===== config.mk =====
export PLATFORM = asap7
export DESIGN_NAME = rgb_to_gray_stream
export DESIGN_NICKNAME = d
export VERILOG_FILES = /design/src/rtl/rgb_to_gray_stream.sv
export SDC_FILE = /design/constraint.sdc
export NUM_CORES = 2
export LEC_CHECK = 0
export ABC_CLOCK_PERIOD_IN_PS = 1615
export BUFFER_PORTS_ARGS = -buffer_cell BUFx2_ASAP7_75t_R
export CORE_AREA = 2 2 43.8 44
export CORNER = BC
export CTS_CLUSTER_SIZE = 40
export DETAILED_ROUTE_END_ITERATION = 8
export DIE_AREA = 0 0 45.8 46
export GPL_ROUTABILITY_DRIVEN = 0
export SLEW_MARGIN = 20
export SYNTH_ARGS = -nofsm -noshare
export SYNTH_HDL_FRONTEND = slang
export SYNTH_SLANG_ARGS = --single-unit

===== constraint.sdc =====
# times in ps, capacitances in fF
create_clock -name clk -period 1615 [get_ports clk]
set_input_delay 161.5 -clock clk [delete_from_list [all_inputs] [get_ports clk]]
set_output_delay 161.5 -clock clk [all_outputs]
set_load 2 [all_outputs]

===== src/rtl/rgb_to_gray_stream.sv =====
// rgb_to_gray_stream: streaming RGB-to-gray converter, 3-stage fixed-point pipeline with line/frame markers
module rgb_to_gray_stream #(
  parameter int DATA_COLOR_WIDTH = 8,
  parameter int DATA_IN_WIDTH = 3*DATA_COLOR_WIDTH,
  parameter int FIXED_POINT_WIDTH = 32,
  parameter int POINT_POSITION = FIXED_POINT_WIDTH/2,
  parameter int IMAGE_WIDTH = 480,
  parameter int IMAGE_HEIGHT = 270,
  parameter int TOTAL_NUMBER_CONVERT = IMAGE_WIDTH*IMAGE_HEIGHT,
  parameter bit ROUND_EN = 1
)(
  input  logic clk,
  input  logic reset_n,
  input  logic en,
  input  logic start,
  input  logic [1:0] mode,
  input  logic [FIXED_POINT_WIDTH-1:0] scale_red,
  input  logic [FIXED_POINT_WIDTH-1:0] scale_green,
  input  logic [FIXED_POINT_WIDTH-1:0] scale_blue,
  input  logic s_valid,
  output logic s_ready,
  input  logic [DATA_IN_WIDTH-1:0] s_data,
  output logic m_valid,
  input  logic m_ready,
  output logic [DATA_COLOR_WIDTH-1:0] m_data,
  output logic m_eol,
  output logic m_last,
  output logic busy,
  output logic frame_done
);
  localparam int DW = DATA_COLOR_WIDTH;
  localparam int FW = FIXED_POINT_WIDTH;
  localparam int PW = DW+FW;
  localparam int SW = PW+2;
  localparam int SL = POINT_POSITION >= 16 ? POINT_POSITION-16 : 0;
  localparam int SR = POINT_POSITION < 16 ? 16-POINT_POSITION : 0;
  localparam int CW = $clog2(IMAGE_WIDTH+1);
  localparam int NW = $clog2(TOTAL_NUMBER_CONVERT+1);
  localparam logic [CW-1:0] COL_END = CW'(IMAGE_WIDTH-1);
  localparam logic [NW-1:0] PIX_END = NW'(TOTAL_NUMBER_CONVERT-1);
  localparam logic [SW:0] RND = ROUND_EN ? (SW+1)'(1) << (POINT_POSITION-1) : '0;
  typedef enum logic [1:0] {IDLE, RUN, DRAIN, DONE} state_t;
  state_t state, state_n;
  logic stall, s_hs, m_hs, v1, v2;
  logic [DW-1:0] r, g, b;
  logic [FW-1:0] cr, cg, cb;
  logic [PW-1:0] pr, pg, pb;
  logic [SW-1:0] sum;
  logic [SW:0] rs, sh;
  logic [CW-1:0] col;
  logic [NW-1:0] in_cnt, out_cnt;
  function automatic logic [FW-1:0] q16(input logic [FW-1:0] k);
    return (k << SL) >> SR;
  endfunction
  assign {r, g, b} = s_data[3*DW-1:0];
  assign stall = !en || (m_valid && !m_ready);
  assign s_ready = state == RUN && !stall;
  assign s_hs = s_valid && s_ready;
  assign m_hs = m_valid && !stall;
  assign m_eol = m_valid && col == COL_END;
  assign m_last = m_valid && out_cnt == PIX_END;
  assign busy = state == RUN || state == DRAIN;
  assign frame_done = state == DONE;
  assign rs = {1'b0, sum} + RND;
  assign sh = rs >> POINT_POSITION;
  // coefficient selection by weighting mode
  always_comb begin
    cr = mode == 2'd0 ? scale_red : mode == 2'd1 ? q16(FW'(19595)) : mode == 2'd2 ? q16(FW'(21845)) : '0;
    cg = mode == 2'd0 ? scale_green : mode == 2'd1 ? q16(FW'(38470)) : mode == 2'd2 ? q16(FW'(21845)) : FW'(1) << POINT_POSITION;
    cb = mode == 2'd0 ? scale_blue : mode == 2'd1 ? q16(FW'(7471)) : mode == 2'd2 ? q16(FW'(21845)) : '0;
  end
  // frame sequencing; everything freezes while stalled
  always_comb begin
    state_n = state;
    if (!stall)
      case (state)
        IDLE:    state_n = start ? RUN : IDLE;
        RUN:     state_n = s_hs && in_cnt == PIX_END ? DRAIN : RUN;
        DRAIN:   state_n = m_hs && m_last ? DONE : DRAIN;
        default: state_n = IDLE;
      endcase
  end
  // state register
  always_ff @(posedge clk or negedge reset_n)
    if (!reset_n) state <= IDLE;
    else state <= state_n;
  // multiply, sum, then round/shift/saturate
  always_ff @(posedge clk or negedge reset_n)
    if (!reset_n) begin
      v1 <= 1'b0;
      v2 <= 1'b0;
      m_valid <= 1'b0;
      pr <= '0;
      pg <= '0;
      pb <= '0;
      sum <= '0;
      m_data <= '0;
    end else if (!stall) begin
      v1 <= s_hs;
      pr <= {{FW{1'b0}}, r} * {{DW{1'b0}}, cr};
      pg <= {{FW{1'b0}}, g} * {{DW{1'b0}}, cg};
      pb <= {{FW{1'b0}}, b} * {{DW{1'b0}}, cb};
      v2 <= v1;
      sum <= {2'b0, pr} + {2'b0, pg} + {2'b0, pb};
      m_valid <= v2;
      m_data <= |sh[SW:DW] ? '1 : sh[DW-1:0];
    end
  // input pixel count and output column/pixel position
  always_ff @(posedge clk or negedge reset_n)
    if (!reset_n) begin
      in_cnt <= '0;
      out_cnt <= '0;
      col <= '0;
    end else if (!stall) begin
      if (state == IDLE && start) begin
        in_cnt <= '0;
        out_cnt <= '0;
        col <= '0;
      end else begin
        if (s_hs) in_cnt <= in_cnt + 1'b1;
        if (m_hs) begin
          out_cnt <= out_cnt + 1'b1;
          col <= m_eol ? '0 : col + 1'b1;
        end
      end
    end
endmodule


==> impl_metrics.yaml <==
clock_tree:
  post-cts-setup-buffers: 0
  clk_pin_slew_worst_paths_ps: 16
  cts_tree: "built"
  clkLatencyLatePin_ps: 67
  numCtsBuffers: 13
  cts_resized: 0
  clock-root-buffer: "BUFx8"
  cts_buffer_depth: 3
  ctsHoldBuffers: 0
  h-tree-depth: 1
  clock-sinks: 203
global_route:
  grt_pass1_wl_mm: 18.3
  grt_pass1_vias: 34668
  overflow: 0
  grt_max_degree: 131
  grt_util_all_layers_pct: 6.53
min_path:
  hold_depth: 1
  worstHoldStart: "pg[0]"
  min_to: "pg[0]"
  hp-class: "flop to flop"
synthesis:
  synth-seq-area-share_pct: 14.8
  ys.flop_type: "DFFASRHQNx1"
  yosysMostFrequentCell: "INVx1"
  synthCells: 4511
  synth_top_cell_by_area: "FAx1"
  netlist.area_leader.share_pct: 22.3
  synth.avg_cell_area_um2: 0.115
  async_flop_share_pct: 100
  synthTopCellsByArea: "FAx1 (22%), DFFASRHQNx1 (15%), INVx1 (8.4%), AND3x1 (8.1%), AND2x2 (6.0%)"
  synth_cell_types: 44
  synth-seq-cells: 203
  synth_area_um2: 520
  synth_commonest_cells: "INVx1 (1001), FAx1 (569), AND3x1 (483)"
  yosys_warnings: 1
sta:
  finalCritPeriodShare_pct: 60.7
  timing.fmax_ghz: 1.02
  rsz0062_at_grt: "no"
  fin_setup_tns_ps: 0
  finalHoldViolations: 0
  worst_pin_slew_ps: 263
  report.final.slew_viol_count: 0
  holdWs_ps: 37.8
  setup_ws_ps: 635
  relSlewSlack_pct: 17.9
  fin_crit_ps: 980
  finalSetupViolations: 0
  fin_skew_ps: 9.83
routing:
  wl_m2_mm: 4.10
  wl_per_cell_um: 2.25
  dr_total_vias: 36302
  drt_iter0_drc: 749
  firstDrtPassIters: 4
  wl_m4_um: 849
  ant_nets: 0
  via_per_inst: 7.15
  wl_m3_mm: 6.17
  drcViolationCount: 0
  wirelength_mm: 11.4
die:
  core-area_um2: 1740
  die_h_um: 46
  die_area_um2: 2110
  ios: 142
  start_util_pct: 30.0
  die_x_um: 45.8
  row_count: 154
pwr:
  leakagePower_nw: 383
  total_power_mw: 2.47
  power.density_nw_per_um2: 4540
  peakVddDrop_mv: 2.76
cells_and_area:
  seq_area_um2: 77.0
  antenna_cells: 0
  multi_input_area_um2: 385
  fin_nets: 5382
  area_growth_pct: 4.59
  finalNonFillerCells: 5078
  fillers: 8252
  final_layout_size_suffix_gt1_share_pct: 31.7
place:
  io_buffers: 141
  dp_cells: 5052
  dp_slack_ps: 682
  dp_hpwl_mm: 9.11
setup_path:
  worstPathMaxFanout: 130
  crit_path_end_kind: "flop"
  r2r-start: "m_valid"
  crit_slowest_cell: "NOR2x2"
  cp_slowest_stage_delay_ps: 73
  worstPathArrival_ps: 1025
  worstRegToRegCells: 10
  r2r_slack_ps: 1209
  worstPathRequired_ps: 1661
  rr_endpoint: "in_cnt[16]"
  worstSetupPathType: "input port to flop"
  critPathMostFrequentCell: "FAx1"
  startpoint_type: "input port"
  crit_path_cell_trace: "BUFx2 > NOR2x2 > BUFx6f > BUFx16f > BUFx6f > AND3x1 > INVx1 > FAx1 > FAx1 > INVx1 > FAx1 > INVx1 > FAx1 > XOR2x2 > NAND2x1 > OR5x1 > OA211x2 > AO221x1 > NAND3x1 > AO31x2 > AO21x1 > XNOR2x2 > OA21x2"
job:
  drv_cap: 0
run_status:
  outcome: "complete, no violations"
## routing by layer
| layer | global-route usage (%) | share of wire (%) | up-vias |
|---|---|---|---|
| M6 | 0 | 0 | 0 |
| M4 | 0.877 | 7.4 | 157 |
| M7 | 0 | 0 | - |
| M1 | - | - | 12867 |
| M2 | 15.0 | 36 | 21463 |
| M3 | 14.5 | 54 | 1813 |
| M5 | 1.01 | 2.8 | 2 |
## cell families after synthesis
group / after synthesis / synth area share, %
AOI/OAI and AO/OA: 521 / 10.9
buffers and inverters: 1197 / 11.2
other: 1 / 0.00841
xor gates and xnor gates: 361 / 11.1
DFF: 203 / 14.8
adders and majority gates: 727 / 26.3
and+or+nand+nor: 1501 / 25.7
## flip-flops by register name, summed over array words and instances, names as in the netlist
signal,cells
sum,27
col,9
state,2
v2,1
pg,40
m_data,8
pr,40
v1,1
pb,40
in_cnt,17
out_cnt,17
m_valid,1
## area by class of cell
type	count	share of cell area [%]
multi-input combinational	3110	70.8
sequential	203	14.1
inverter	1001	8.05
timing repair buffer	153	2.32
tap	386	2.07
tie	203	1.63
clock buffer	18	0.868
clock inverter	4	0.163
## report_power, final
part / internal (mW) / switching, mW / leakage, nW / total, mW
Clock: 0.0841 / 0.0734 / 5.06 / 0.157
Combinational: 1.04 / 0.940 / 353 / 1.98
Sequential: 0.281 / 0.0569 / 24.5 / 0.338
Total: 1.40 / 1.07 / 383 / 2.47
## placed cells by master (no fill, tap or decap), types with 9 or more instances in the layout
cell type / count
OA211x2: 34
OR2x2: 127
AO21x1: 111
DFFASRHQNx1: 203
BUFx16f: 14
FAx1: 569
NAND3x1: 9
OAI21x1: 55
AO221x1: 13
XNOR2x2: 194
OA22x2: 12
INVx1: 1001
OR4x1: 27
AND2x2: 357
AND3x1: 483
NAND2x1: 321
OA21x2: 244
AND4x1: 18
NOR2x1: 56
TIEHIx1: 203
BUFx2: 140
XOR2x2: 167
OR3x1: 79
MAJx2: 158
AOI21x1: 16
## worst max path at each step
| stage | from | end | slack [ps] | cells after the start |
|---|---|---|---|---|
| 2_1_floorplan | mode[1] | pg[34] | 821 | 25 |
| 3_3_place_gp | mode[1] | pr[32] | 689 | 22 |
| 3_5_place_dp | mode[1] | pr[32] | 682 | 22 |
| 4_1_cts | mode[1] | pr[32] | 745 | 22 |
| 5_1_grt | mode[1] | pr[38] | 655 | 23 |
| 6_report | mode[1] | pr[38] | 635 | 23 |
## per-stage QoR
step,utilization [%],cell area (µm²)
3_5_place_dp,31.0,537
6_report,31.4,544
3_3_place_gp,31.0,537
4_1_cts,31.3,543
2_1_floorplan,-,529
5_1_grt,31.4,544
## worst max-delay path: cells and delay by family
family / cells / cell delay [ps]
XOR/XNOR: 2 / 62
AO/OA/AOI/OAI: 5 / 113
AND/OR/NAND/NOR: 5 / 165
buffers and inverters: 7 / 190
adder cells (fa/ha/maj): 4 / 179
No activity file was read; power rests on OpenSTA's default activity.
